**config.mk**
```make
export PLATFORM = ihp-sg13g2
export DESIGN_NAME = id_ex_stage
export DESIGN_NICKNAME = d
export VERILOG_FILES = /design/src/rtl/RISCV_pkg.sv /design/src/rtl/wb_bypass_mux.sv /design/src/rtl/id_ex_stage.sv
export SDC_FILE = /design/constraint.sdc
export NUM_CORES = 1
export LEC_CHECK = 0
export BUFFER_PORTS_ARGS = -buffer_cell sg13g2_buf_4
export CORE_MARGIN = 25
export CORE_UTILIZATION = 40
export CTS_BUF_LIST = sg13g2_buf_16
export DETAILED_ROUTE_END_ITERATION = 16
export PLACE_DENSITY = 0.77
export SLEW_MARGIN = 20
export SYNTH_ARGS = -nofsm -noshare
export SYNTH_HDL_FRONTEND = slang
export SYNTH_SLANG_ARGS = --single-unit
```
**constraint.sdc**
```tcl
create_clock -name clk -period 4.3 [get_ports clk]
set_input_delay 0.215 -clock clk [delete_from_list [all_inputs] [get_ports clk]]
set_output_delay 0.215 -clock clk [all_outputs]
set_load 0.01 [all_outputs]
```
**src/rtl/RISCV_pkg.sv**
```systemverilog
// Shared RV32I pipeline types: datapath word, decoded control bundle
// and the ID/EX payload. Consumed by the ID/EX stage and its bypass mux.
package RISCV_pkg;

  localparam int XLEN = 32;

  typedef logic [XLEN-1:0] word_t;
  typedef logic [4:0]      reg_idx_t;

  typedef enum logic [3:0] {
    ALU_ADD  = 4'd0,
    ALU_SUB  = 4'd1,
    ALU_SLL  = 4'd2,
    ALU_SLT  = 4'd3,
    ALU_SLTU = 4'd4,
    ALU_XOR  = 4'd5,
    ALU_SRL  = 4'd6,
    ALU_SRA  = 4'd7,
    ALU_OR   = 4'd8,
    ALU_AND  = 4'd9,
    ALU_LUI  = 4'd10
  } alu_op_e;

  typedef enum logic [1:0] {
    WB_ALU = 2'd0,
    WB_MEM = 2'd1,
    WB_PC4 = 2'd2,
    WB_IMM = 2'd3
  } wb_sel_e;

  typedef struct packed {
    alu_op_e alu_op;
    logic    alu_src;
    logic    mem_rd;
    logic    mem_wr;
    logic    reg_wr;
    wb_sel_e wb_sel;
    logic    branch;
    logic    jump;
  } ctrl_t;

  localparam ctrl_t CTRL_NOP = ctrl_t'('0);

  typedef struct packed {
    logic     valid;
    word_t    pc;
    reg_idx_t rs1;
    reg_idx_t rs2;
    reg_idx_t rd;
    word_t    op1;
    word_t    op2;
    word_t    imm;
    ctrl_t    ctrl;
  } id_ex_t;

  // All-zero payload: invalid, NOP control, x0 indices, zero data.
  localparam id_ex_t ID_EX_BUBBLE = id_ex_t'('0);

  // x0 is hard-wired, so a WB write to it must never be forwarded.
  function automatic logic wb_hit(
    input reg_idx_t rs,
    input logic     we,
    input reg_idx_t rd
  );
    return we && (rd != '0) && (rd == rs);
  endfunction

endpackage

```
**src/rtl/wb_bypass_mux.sv**
```systemverilog
// Operand select between register-file read data and the WB write data.
// Forwarding is compiled in only when ID_EX_WB_BYPASS_EN is defined.
module wb_bypass_mux
  import RISCV_pkg::*;
(
  input  reg_idx_t rs,
  input  word_t    rf_data,
  input  logic     wb_we,
  input  reg_idx_t wb_rd,
  input  word_t    wb_data,
  output word_t    op
);

`ifdef ID_EX_WB_BYPASS_EN
  assign op = wb_hit(rs, wb_we, wb_rd) ? wb_data : rf_data;
`else
  // Hazard unit stalls on the WB->ID dependency instead.
  logic unused_wb;
  assign unused_wb = ^{rs, wb_we, wb_rd, wb_data};
  assign op = rf_data;
`endif

endmodule

```
**src/rtl/id_ex_stage.sv**
```systemverilog
// ID/EX pipeline register with stall, flush and saturating bubble count.
// Optional WB->ID operand bypass enabled by ID_EX_WB_BYPASS_EN.
module id_ex_stage
  import RISCV_pkg::*;
#(
  parameter int XLEN  = 32,
  parameter int CNT_W = 16
) (
  input  logic             clk,
  input  logic             rst,
  input  logic             id_valid,
  input  logic [XLEN-1:0]  id_pc,
  input  logic [4:0]       id_rs1,
  input  logic [4:0]       id_rs2,
  input  logic [4:0]       id_rd,
  input  logic [XLEN-1:0]  id_imm,
  input  ctrl_t            id_ctrl,
  input  logic [XLEN-1:0]  rf_rd1,
  input  logic [XLEN-1:0]  rf_rd2,
  input  logic             wb_we,
  input  logic [4:0]       wb_rd,
  input  logic [XLEN-1:0]  wb_data,
  input  logic             stall,
  input  logic             flush,
  output logic             ex_valid,
  output logic [XLEN-1:0]  ex_pc,
  output logic [4:0]       ex_rs1,
  output logic [4:0]       ex_rs2,
  output logic [4:0]       ex_rd,
  output logic [XLEN-1:0]  ex_op1,
  output logic [XLEN-1:0]  ex_op2,
  output logic [XLEN-1:0]  ex_imm,
  output ctrl_t            ex_ctrl,
  output logic [CNT_W-1:0] bubble_cnt
);

  word_t op1;
  word_t op2;

  wb_bypass_mux u_byp1 (
    .rs      (id_rs1),
    .rf_data (rf_rd1),
    .wb_we   (wb_we),
    .wb_rd   (wb_rd),
    .wb_data (wb_data),
    .op      (op1)
  );

  wb_bypass_mux u_byp2 (
    .rs      (id_rs2),
    .rf_data (rf_rd2),
    .wb_we   (wb_we),
    .wb_rd   (wb_rd),
    .wb_data (wb_data),
    .op      (op2)
  );

  id_ex_t           pipe_q, pipe_d, load_d;
  logic [CNT_W-1:0] cnt_q, cnt_d;

  always_comb begin
    load_d.valid = id_valid;
    load_d.pc    = id_pc;
    load_d.rs1   = id_rs1;
    load_d.rs2   = id_rs2;
    load_d.rd    = id_valid ? id_rd : '0;
    load_d.op1   = op1;
    load_d.op2   = op2;
    load_d.imm   = id_imm;
    load_d.ctrl  = id_valid ? id_ctrl : CTRL_NOP;
  end

  // Flush wins over stall so a redirect is never lost.
  always_comb begin
    pipe_d = pipe_q;
    cnt_d  = cnt_q;
    if (flush) begin
      pipe_d = ID_EX_BUBBLE;
      if (!(&cnt_q))
        cnt_d = cnt_q + CNT_W'(1);
    end else if (!stall) begin
      pipe_d = load_d;
    end
  end

  always_ff @(posedge clk or posedge rst) begin
    if (rst) begin
      pipe_q <= ID_EX_BUBBLE;
      cnt_q  <= '0;
    end else begin
      pipe_q <= pipe_d;
      cnt_q  <= cnt_d;
    end
  end

  assign ex_valid   = pipe_q.valid;
  assign ex_pc      = pipe_q.pc;
  assign ex_rs1     = pipe_q.rs1;
  assign ex_rs2     = pipe_q.rs2;
  assign ex_rd      = pipe_q.rd;
  assign ex_op1     = pipe_q.op1;
  assign ex_op2     = pipe_q.op2;
  assign ex_imm     = pipe_q.imm;
  assign ex_ctrl    = pipe_q.ctrl;
  assign bubble_cnt = cnt_q;

endmodule

```
==> impl_metrics.sql, run 1 <==
INSERT INTO impl_metrics (metric_group, metric, value, unit) VALUES
('worst_setup_path', 'worstPathRequired', '4.47', 'ns'),
('worst_setup_path', 'family_with_the_most_delay_on_the_worst_path', 'buffers and inverters', ''),
('final_layout', 'final_common_cell', 'buf_4', ''),
('grt', 'busiest_layer', 'Metal2', ''),
('placement', 'place_congestion', '0.5991', ''),
('clock_tree', 'cts_root_buffer', 'buf_16', ''),
('worst_setup_path', 'cp_slowest_cell', 'buf_1', ''),
('power', 'switching_share', '16.71', '%'),
('drt', 'detail_route.wl_per_cell', '31.40', 'um'),
('worst_setup_path', 'crit_top_cell', 'buf_1', ''),
('drt', 'detail-route-antenna-nets', '0', ''),
('sta', 'slew_viol_final', '0', ''),
('synth', 'ys_seq_elements', '172', ''),
('final_layout', 'commonest_non_fill_non_tap_cells_in_the_layout', '331 x buf_4, 172 x dfrbpq_1, 146 x a21oi_1', ''),
('final_layout', 'final_area', '0.02063', 'sq mm'),
('worst_setup_path', 'end_kind', 'register', ''),
('grt', 'globalRoutemetal4Util', '0', '%'),
('drt', 'first_pass_detailed_route_iteration_total', '4', ''),
('final_layout', 'design.final.nets', '1360', ''),
('clock_tree', 'cts_buffer_depth', '3', ''),
('outcome', 'status', 'finished, violations left', ''),
('final_layout', 'stdcell_count', '1172', ''),
('clock_tree', 'hold_buffers', '0', ''),
('power', 'internal_power', '4.182', 'mW'),
('floorplanning', 'placementRows', '47', ''),
('placement', 'cell_count_after_placement', '1111', ''),
('sta', 'grt_setup_unrepaired', 'no', ''),
('worst_setup_path', 'worst-endpoint-arrival', '1.69', 'ns'),
('min_path', 'timing.hold.worst_endpoint', 'ex_op2[1]', ''),
('floorplanning', 'chipHeight', '231.7', 'um'),
('sta', 'timing.fmax', '656.0', 'MHz'),
('sta', 'timing.final.setup_violations', '0', ''),
('grt', 'grt_max_degree', '17', ''),
('final_layout', 'multiInputGateArea', '0.004266', 'sq mm'),
('final_layout', 'fill_cells', '1545', ''),
('sta', 'timing.final.crit_share', '35.45', '%'),
('power', 'pwr-share-clk', '45.2', '%'),
('sta', 'hold_violations', '0', ''),
('synth', 'synthesis.instances', '732', ''),
('drt', 'drt_first_iter_violations', '367', ''),
('drt', 'dr_vias', '6585', ''),
('sta', 'timing.max_slew.rel_slack', '83.27', '%'),
('floorplanning', 'boundaryPins', '370', ''),
('sta', 'final.setup.tns', '0', 'ns'),
('clock_tree', 'numCtsBuffers', '49', ''),
('placement', 'placedInstanceArea', '0.01834', 'sq mm'),
('sta', 'fin_worst_skew', '0.002316', 'ns'),
('sta', 'fin_worst_hold_slack', '0.06629', 'ns'),
('worst_setup_path', 'cp_max_fo', '7', ''),
('grt', 'grt_metal2_usage', '21.32', '%'),
('clock_tree', 'htree_levels', '5', ''),
('worst_setup_path', 'worstPathBufferInverterCount', '9', ''),
('drt', 'wirelength', '36800', 'um'),
('final_layout', 'area_delta_synth_final', '56.14', '%'),
('sta', 'fanout_violations', '1', ''),
('power', 'comb_power_share', '8.1', '%'),
('grt', 'initial_antenna_violation_count', '0', ''),
('worst_setup_path', 'path_cells', 'buf_4 -> buf_1 -> buf_1 -> buf_1 -> buf_1 -> buf_1 -> buf_1 -> buf_1 -> buf_1 -> nand2b_1 -> a21oi_1', ''),
('grt', 'groute.usage.overall', '8.881', '%'),
('synth', 'yosysTopAreaCell', 'dfrbpq_1', ''),
('synth', 'post_synth.cell_area_avg', '18.05', 'sq um'),
('synth', 'yosys.area.top_type_share', '63.78', '%'),
('outcome', 'violations', 'fanout limit', ''),
('grt', 'aggregate_global_routing_overflow', '0', ''),
('floorplanning', 'dieArea', '0.05371', 'sq mm'),
('power', 'seq_power_share', '46.7', '%'),
('clock_tree', 'cts.repair.resized', '0', ''),
('sta', 'max_slew.worst_pin.slew', '0.4195', 'ns'),
('synth', 'yosys-top-cells-area', 'dfrbpq_1 64%, a21oi_1 10%, nand2b_1 9.5%, nand2_1 7.8%, buf_1 2.6%', ''),
('clock_tree', 'worstSkewPairLatency', '0.28', 'ns'),
('clock_tree', 'post-cts-setup-buffers', '0', '');
-- cells by family (layout without fill, tap and decap cells) --
group                  Yosys count  count (layout)  share of synthesized area [%]
XOR/XNOR                         4               4                         0.4395
AO/OA/AOI/OAI                  166             166                          11.68
flip-flops                     172             172                          63.78
multiplexers                     3               3                         0.4257
AND/OR/NAND/NOR                313             313                          19.73
buffers and inverters           74             514                          3.941
-- synth_stat cells --
| cell | count |
|---|---|
| xor2_1 | 2 |
| a22oi_1 | 17 |
| mux2_1 | 2 |
| nor2_1 | 7 |
| buf_1 | 47 |
| nor2b_1 | 5 |
| nand2_1 | 142 |
| nor2_2 | 1 |
| nor2b_2 | 1 |
| nor3_2 | 1 |
| o21ai_1 | 1 |
| nor4_2 | 1 |
| a21oi_1 | 146 |
| nand3b_1 | 1 |
| nor3_1 | 5 |
| buf_8 | 1 |
| xnor2_1 | 2 |
| buf_2 | 4 |
| dfrbpq_1 | 172 |
| a21o_1 | 2 |
| nand3_1 | 4 |
| mux2_2 | 1 |
| and2_1 | 1 |
| nand2b_1 | 139 |
| inv_1 | 22 |
| nand4_1 | 5 |
-- worst max path at each step --
stage / from / endpoint / slack (ns) / cells past startpoint
2_1_floorplan: rst / bubble_cnt[0] / 0.95 / 1
3_3_place_gp: rst / ex_op1[4] / 2.52 / 7
3_5_place_dp: stall / ex_op1[24] / 2.49 / 11
4_1_cts: stall / ex_op1[24] / 2.79 / 11
5_1_grt: stall / ex_op1[17] / 2.68 / 11
6_report: stall / ex_op1[20] / 2.78 / 11
-- area by class of cell --
class                   count  area share, %
clock buffers              49          10.77
clock inverters            12         0.3166
inverters                  22         0.5805
multi-input cells         486          20.68
flip-flops and latches    172          40.84
repair buffers            431          26.81
-- power by group through the flow --
stage                     Combinational, mW  Sequential, mW  Clock [mW]
after floorplan                       0.129            2.39           0
after global placement                0.400            2.36           0
after detailed placement              0.408            2.36           0
after CTS                             0.410            2.35        2.30
after global routing                  0.437            2.36        2.37
final                                 0.405            2.35        2.27
-- per-layer routing --
layer	up-vias	routed length, um
Metal1	3405	-
Metal2	3086	18850
Metal3	92	17380
Metal4	2	544
Metal5	-	26
-- flip-flops by register name, summed over array words and instances, names as in the netlist --
register,cells
ex_rs2,5
ex_op2,32
ex_rd,5
ex_pc,32
ex_rs1,5
ex_ctrl,12
ex_imm,32
ex_op1,32
bubble_cnt,16
ex_valid,1
-- stage by stage --
| stage | util, % | power [mW] | worst slack [ns] |
|---|---|---|---|
| floorplan | - | 2.515 | 0.9539 |
| global placement | 57.05 | 2.757 | 2.521 |
| detailed placement | 57.05 | 2.768 | 2.488 |
| CTS | 64.17 | 5.052 | 2.794 |
| global route | 64.17 | 5.158 | 2.682 |
| finish | 64.17 | 5.022 | 2.776 |
No activity file was read; power rests on OpenSTA's default activity.
==> run 2: changes to the inputs <==
==> constraint.sdc (replaced) <==
create_clock -name clk -period 1.51 [get_ports clk]
set_input_delay 0.0755 -clock clk [delete_from_list [all_inputs] [get_ports clk]]
set_output_delay 0.0755 -clock clk [all_outputs]
set_load 0.01 [all_outputs]
==> run 2 against run 1 <==
Via count rose by 18%. The run still ends with fanout limit unresolved. Cell area rose by 13%. Largest cell class unchanged. Clock skew barely moved. First-iteration DRC count rose by 29%. Worst hold slack got worse by 0.0016 ns. Clock power rose to 2.9 times the previous value. Final cell count rose by 14%. Wire length rose by 22%. Critical endpoint is now bubble_cnt[7]. Clock-buffer cell count did not move. Setup slack got worse by 2.5 ns. Global-route usage rose by 2.0 points.
==> impl_metrics.sql, run 2 (same netlist as run 1, synthesis figures left out) <==
INSERT INTO impl_metrics (metric_group, metric, value, unit) VALUES
('outcome', 'violations', 'fanout limit', ''),
('sta', 'fanout_violations', '1', ''),
('drt', 'drt_first_iter_violations', '475', ''),
('worst_setup_path', 'worstSetupPathType', 'register to register', ''),
('power', 'worst_ir_drop_vdd', '8509', 'uV'),
('worst_setup_path', 'end_kind', 'register', ''),
('placement', 'detailed_place_hpwl', '30060', 'um'),
('drt', 'detail-route-antenna-nets', '0', ''),
('drt', 'route.detailed.vias_per_inst', '5.781', ''),
('final_layout', 'diodes', '0', ''),
('placement', 'port-buffer-count', '331', ''),
('worst_setup_path', 'worst-endpoint-arrival', '1.36', 'ns'),
('min_path', 'hp-class', 'input port to register', ''),
('sta', 'fin_worst_skew', '0.002624', 'ns'),
('clock_tree', 'clkSlewWorstSetupHoldPaths', '0.02', 'ns'),
('sta', 'timing.fmax', '835.9', 'MHz'),
('clock_tree', 'post-cts-setup-buffers', '0', ''),
('clock_tree', 'cts_buffer_depth', '3', ''),
('final_layout', 'layout.area.seq', '0.008426', 'sq mm'),
('clock_tree', 'worstSkewPairLatency', '0.29', 'ns'),
('grt', 'vias_in_the_first_global_route', '7925', ''),
('final_layout', 'multiInputGateArea', '0.004266', 'sq mm'),
('floorplanning', 'num_tap_cells', '0', ''),
('final_layout', 'commonest_non_fill_non_tap_cells_in_the_layout', '331 x buf_4, 172 x dfrbpq_1, 155 x dlygate4sd3_1', ''),
('placement', 'place_congestion', '0.5986', ''),
('floorplanning', 'placeableCoreArea', '0.03215', 'sq mm'),
('grt', 'aggregate_global_routing_overflow', '0', ''),
('power', 'final_total_pwr', '14.71', 'mW'),
('power', 'seq_power_share', '45.5', '%'),
('clock_tree', 'htree_levels', '5', ''),
('sta', 'timing.final.crit_share', '79.22', '%'),
('power', 'switching_share', '17.48', '%'),
('worst_setup_path', 'kind_of_start_point_of_the_critical_path', 'register', ''),
('final_layout', 'final_layout_size_suffix_gt1_share', '29.31', '%'),
('power', 'total_switching_power', '2.571', 'mW'),
('floorplanning', 'boundaryPins', '370', ''),
('sta', 'slew_viol_final', '0', ''),
('clock_tree', 'tritoncts', 'done', ''),
('drt', 'detail_route.wl_per_cell', '33.59', 'um'),
('grt', 'groute.usage.overall', '10.85', '%'),
('worst_setup_path', 'cp_max_fo', '7', ''),
('sta', 'period_minus_slack', '1.196', 'ns'),
('clock_tree', 'numCtsBuffers', '49', ''),
('sta', 'hold_violations', '0', ''),
('sta', 'final.setup.tns', '0', 'ns'),
('sta', 'timing.max_slew.rel_slack', '86.36', '%'),
('floorplanning', 'dieArea', '0.05371', 'sq mm'),
('grt', 'initial_antenna_violation_count', '0', ''),
('final_layout', 'area_delta_synth_final', '76.20', '%'),
('power', 'power_per_cell_area', '631.7', 'mW/mm^2'),
('final_layout', 'final_common_cell', 'buf_4', ''),
('final_layout', 'fill_cells', '1219', ''),
('floorplanning', 'start_util', '41.10', '%'),
('power', 'static-leakage-power', '845.6', 'nW'),
('floorplanning', 'dieWidth', '231.7', 'um'),
('floorplanning', 'placementRows', '47', ''),
('worst_setup_path', 'worstPathRequired', '1.67', 'ns'),
('power', 'comb_power_share', '10.2', '%'),
('drt', 'wirelength', '45040', 'um'),
('run', 'max_cap_violations', '0', ''),
('drt', 'dr_vias', '7752', ''),
('final_layout', 'design.final.nets', '1529', ''),
('sta', 'max_slew.worst_pin.slew', '0.3420', 'ns'),
('outcome', 'status', 'finished, violations left', ''),
('floorplanning', 'chipHeight', '231.7', 'um'),
('grt', 'grt_max_degree', '17', ''),
('drt', 'first_pass_detailed_route_iteration_total', '4', ''),
('clock_tree', 'clock_sink_count', '172', ''),
('drt', 'drcViolationCount', '0', ''),
('power', 'pwr-share-clk', '44.3', '%'),
('sta', 'timing.final.setup_violations', '0', ''),
('power', 'internal_power', '12.13', 'mW'),
('grt', 'grt_first_pass_wirelength', '65450', 'um'),
('sta', 'grt_setup_unrepaired', 'no', ''),
('clock_tree', 'cts_root_buffer', 'buf_16', ''),
('worst_setup_path', 'r2r_slack', '0.31', 'ns');
-- run 2: path summary, 6_finish.rpt --
check                              start            end  cells after the start
setup / recovery           bubble_cnt[0]  bubble_cnt[7]                      5
hold / removal                     flush  bubble_cnt[0]                      3
setup reg to reg           bubble_cnt[0]  bubble_cnt[7]                      5
hold reg to reg               ex_op2[28]     ex_op2[28]                      2
max in group asynchronous            rst      ex_op2[1]                      5
min in group asynchronous            rst      ex_pc[22]                      3
-- run 2: metrics by stage --
step / utilization, % / std cells / setup WS [ns] / hold WS [ns] / cell area (sq um)
finish: 72.41 / 1341 / 0.3137 / 0.06471 / 23280
floorplan: - / 732 / 0.4340 / 0.1863 / 13220
global placement: 57.42 / 1125 / 0.3795 / 0.2531 / 18460
detailed placement: 57.42 / 1125 / 0.3575 / 0.2557 / 18460
CTS: 72.41 / 1341 / 0.3500 / 0.04505 / 23280
global route: 72.41 / 1341 / 0.2212 / 0.03813 / 23280
-- run 2: power by group through the flow --
stage	sequential [mW]	combinational, mW	clock [mW]
final	6.69	1.50	6.52
after global routing	6.71	1.60	6.77
after CTS	6.68	1.45	6.53
after detailed placement	6.72	1.18	0
after global placement	6.71	1.16	0
after floorplan	6.75	0.368	0
-- run 2: what timing repair did --
action,4_1_cts,5_1_grt
hold endpoints to repair,155,0
hold buffers,155,0
resized for setup,0,0
-- run 2: final cells by class --
| class | count | area share (%) |
|---|---|---|
| Clock buffer | 49 | 9.547 |
| Clock inverter | 12 | 0.2806 |
| Inverter | 22 | 0.5378 |
| Multi-Input combinational cell | 486 | 18.32 |
| Sequential cell | 172 | 36.19 |
| Timing Repair Buffer | 600 | 35.12 |
-- run 2: per-layer routing --
layer   up-vias  wire length, um  global-route usage (%)  share of wire (%)
Metal4        2             1624                  0.4085                3.6
Metal1     3742                -                       -                  -
Metal2     3773            24590                   28.57                 55
Metal5        -                2                       0             0.0044
Metal3      235            18830                   15.83                 42
-- run 2: critical path, cell delays in order (launching register included) --
cell and delay (ns):
dfrbpq_1 0.25, nand4_1 0.19, buf_1 0.17, nor2_2 0.12, nor2b_1 0.22, xor2_1 0.13
==> run 3: changes to the inputs <==
--- a/config.mk
+++ b/config.mk
@@ -10,7 +10,7 @@
 export CORE_UTILIZATION = 40
 export CTS_BUF_LIST = sg13g2_buf_16
 export DETAILED_ROUTE_END_ITERATION = 16
-export PLACE_DENSITY = 0.77
+export PLACE_DENSITY = 0.8
 export SLEW_MARGIN = 20
 export SYNTH_ARGS = -nofsm -noshare
 export SYNTH_HDL_FRONTEND = slang
==> constraint.sdc (replaced) <==
create_clock -name clk -period 1 [get_ports clk]
set_input_delay 0.05 -clock clk [delete_from_list [all_inputs] [get_ports clk]]
set_output_delay 0.05 -clock clk [all_outputs]
set_load 0.01 [all_outputs]
==> run 3 against run 2 <==
Cell area grew 2.6%. Non-clock buffer count grew 42. Wire length grew 3.1%. Combinational power grew 65%. Largest cell class is now buffers. Clock skew is essentially flat. Global-route usage grew 0.37 points. The flow finishes with violations (fanout limit, setup timing). Setup slack lost 0.33 ns. First-iteration DRC count grew 14%. Power grew 53%. Sequential power grew 51%. Sequential share of layout area shrank 0.83 points. Critical path type unchanged.
==> impl_metrics.sql, run 3 (same netlist as run 1, synthesis figures left out) <==
INSERT INTO impl_metrics (metric_group, metric, value, unit) VALUES
('worst_setup_path', 'worstSetupPathType', 'register to register', ''),
('worst_setup_path', 'family_with_the_most_delay_on_the_worst_path', 'simple AND/OR/NAND/NOR gates', ''),
('floorplanning', 'dieWidth', '231.7', 'um'),
('grt', 'busiest_layer', 'Metal2', ''),
('final_layout', 'final_area', '0.02388', 'sq mm'),
('floorplanning', 'start_util', '41.10', '%'),
('power', 'total_switching_power', '3.993', 'mW'),
('final_layout', 'fin_util', '74.26', '%'),
('sta', 'period_minus_slack', '1.018', 'ns'),
('clock_tree', 'tritoncts', 'done', ''),
('clock_tree', 'clock_sink_count', '172', ''),
('floorplanning', 'chipHeight', '231.7', 'um'),
('final_layout', 'final_layout_size_suffix_gt1_share', '31.86', '%'),
('sta', 'timing.fmax', '982.3', 'MHz'),
('clock_tree', 'cts_buffer_depth', '3', ''),
('sta', 'final.setup.tns', '-0.06239', 'ns'),
('power', 'static-leakage-power', '823.1', 'nW'),
('worst_setup_path', 'kind_of_start_point_of_the_critical_path', 'register', ''),
('placement', 'port-buffer-count', '331', ''),
('floorplanning', 'placementRows', '47', ''),
('worst_setup_path', 'worstPathBufferInverterCount', '2', ''),
('outcome', 'violations', 'fanout limit, setup timing', ''),
('grt', 'grt_max_degree', '17', ''),
('sta', 'timing.final.setup_violations', '4', ''),
('floorplanning', 'dieArea', '0.05371', 'sq mm'),
('floorplanning', 'placeableCoreArea', '0.03215', 'sq mm'),
('sta', 'slew_viol_final', '0', ''),
('placement', 'detailed_place_hpwl', '31300', 'um'),
('power', 'switching_share', '17.78', '%'),
('sta', 'fin_worst_skew', '0.002362', 'ns'),
('worst_setup_path', 'reg2regPathDepth', '6', ''),
('power', 'power_per_cell_area', '940.5', 'mW/mm^2'),
('clock_tree', 'cts_root_buffer', 'buf_16', ''),
('placement', 'cell_count_after_placement', '1157', ''),
('worst_setup_path', 'cp_slowest_cell', 'dfrbpq_2', ''),
('worst_setup_path', 'timing.critical_path.slowest_cell_delay', '0.18', 'ns'),
('placement', 'place_congestion', '0.5989', ''),
('clock_tree', 'clkSlewWorstSetupHoldPaths', '0.02', 'ns'),
('final_layout', 'stdcell_count', '1384', ''),
('run', 'max_cap_violations', '0', ''),
('min_path', 'hp-class', 'input port to asynchronous set/reset pin', ''),
('grt', 'grt_first_pass_wirelength', '67620', 'um'),
('power', 'pwr-share-clk', '44.1', '%'),
('sta', 'timing.final.crit_share', '101.8', '%'),
('sta', 'fin_worst_hold_slack', '0.09680', 'ns'),
('drt', 'detail-route-antenna-nets', '0', ''),
('grt', 'grt_metal2_usage', '29.14', '%'),
('sta', 'fanout_violations', '1', ''),
('clock_tree', 'numCtsBuffers', '49', ''),
('worst_setup_path', 'timing.critical_path.depth', '6', ''),
('final_layout', 'area_delta_synth_final', '80.71', '%'),
('final_layout', 'final_common_cell', 'buf_4', ''),
('clock_tree', 'worstSkewPairLatency', '0.28', 'ns'),
('worst_setup_path', 'cp_max_fo', '4', ''),
('power', 'seq_power_share', '44.9', '%'),
('drt', 'detail_route.wl_per_cell', '33.54', 'um'),
('floorplanning', 'num_tap_cells', '0', ''),
('final_layout', 'commonest_non_fill_non_tap_cells_in_the_layout', '336 x buf_4, 162 x dfrbpq_1, 159 x dlygate4sd3_1', ''),
('sta', 'max_slew.worst_pin.slew', '0.3195', 'ns'),
('grt', 'groute.usage.overall', '11.22', '%'),
('sta', 'hold_violations', '0', ''),
('grt', 'vias_in_the_first_global_route', '8210', ''),
('power', 'worst_ir_drop_vdd', '13330', 'uV'),
('final_layout', 'multiInputGateArea', '0.004284', 'sq mm'),
('drt', 'route.detailed.vias_per_inst', '5.707', ''),
('power', 'final_total_pwr', '22.46', 'mW'),
('final_layout', 'layout.area.seq', '0.008444', 'sq mm'),
('worst_setup_path', 'worst-endpoint-arrival', '1.18', 'ns'),
('placement', 'placedInstanceArea', '0.01892', 'sq mm'),
('worst_setup_path', 'worstPathRequired', '1.16', 'ns'),
('power', 'comb_power_share', '11.0', '%'),
('worst_setup_path', 'end_kind', 'register', ''),
('final_layout', 'fill_cells', '1159', ''),
('sta', 'grt_setup_unrepaired', 'yes', ''),
('floorplanning', 'boundaryPins', '370', ''),
('clock_tree', 'htree_levels', '5', ''),
('final_layout', 'design.final.nets', '1571', ''),
('drt', 'drcViolationCount', '0', ''),
('drt', 'dr_vias', '7899', ''),
('final_layout', 'diodes', '0', ''),
('outcome', 'status', 'finished, violations left', ''),
('drt', 'wirelength', '46420', 'um'),
('drt', 'first_pass_detailed_route_iteration_total', '5', ''),
('placement', 'detailedPlace.worstSlack', '-0.04910', 'ns'),
('grt', 'aggregate_global_routing_overflow', '0', ''),
('worst_setup_path', 'path_cells', 'nand4_1 -> buf_4 -> nor3_2 -> buf_2 -> nand3_1 -> mux2_1', ''),
('sta', 'timing.max_slew.rel_slack', '87.26', '%'),
('drt', 'drt_first_iter_violations', '542', ''),
('grt', 'initial_antenna_violation_count', '0', ''),
('power', 'internal_power', '18.46', 'mW'),
('grt', 'globalRoutemetal4Util', '0.3764', '%'),
('sta', 'final_critical_path_setup_slack', '-0.01799', 'ns'),
('grt', 'metal3_usage', '16.73', '%');
run 3: cell types whose count changed in the layout (fill, tap and decap cells not counted), sizes merged:
cell	previous run	this run
buf	494	532
dlygate4sd3	155	159
inv	34	35
run 3: what timing repair did:
action | CTS | global route
resized for setup | 0 | 6
setup buffers | 2 | 5
hold buffers | 159 | 0
endpoints found under the hold margin | 155 | 0
pin swaps | 1 | 6
endpoints found under the setup margin | 8 | 15
run 3: power by group through the flow:
stage	Clock, mW	Combinational (mW)	Sequential, mW
5_1_grt	10.3	2.64	10.1
6_report	9.91	2.47	10.1
2_1_floorplan	0	0.557	10.2
4_1_cts	9.85	2.39	10.1
3_5_place_dp	0	1.97	10.1
3_3_place_gp	0	1.94	10.1
run 3: layout make-up:
| class | count | share of cell area, % |
|---|---|---|
| inverters | 22 | 0.5548 |
| multi-input cells | 486 | 17.94 |
| clock buffers | 49 | 9.309 |
| clock inverters | 13 | 0.2964 |
| repair buffers | 642 | 36.53 |
| flip-flops and latches | 172 | 35.37 |
run 3: worst paths after layout:
kind / slack, ns / start / endpoint
worst max-delay path: -0.02 / bubble_cnt[9] / bubble_cnt[13]
worst min-delay path: 0.1 / rst / bubble_cnt[3]
worst max register to register: -0.02 / bubble_cnt[9] / bubble_cnt[13]
worst min register to register: 0.29 / ex_pc[7] / ex_pc[7]
max in group asynchronous: 0.58 / rst / ex_valid
min in group clk: 0.11 / stall / ex_pc[5]
run 3: per-layer routing:
layer | up-vias | share of wire (%) | wire, um
Metal1 | 3830 | - | -
Metal2 | 3862 | 54 | 25070
Metal3 | 201 | 42 | 19710
Metal4 | 6 | 3.4 | 1597
Metal5 | - | 0.12 | 54
run 3: worst min-delay path: stages:
cell and delay (ns):
buf_4 0.07, inv_8 0.05, buf_1 0.10
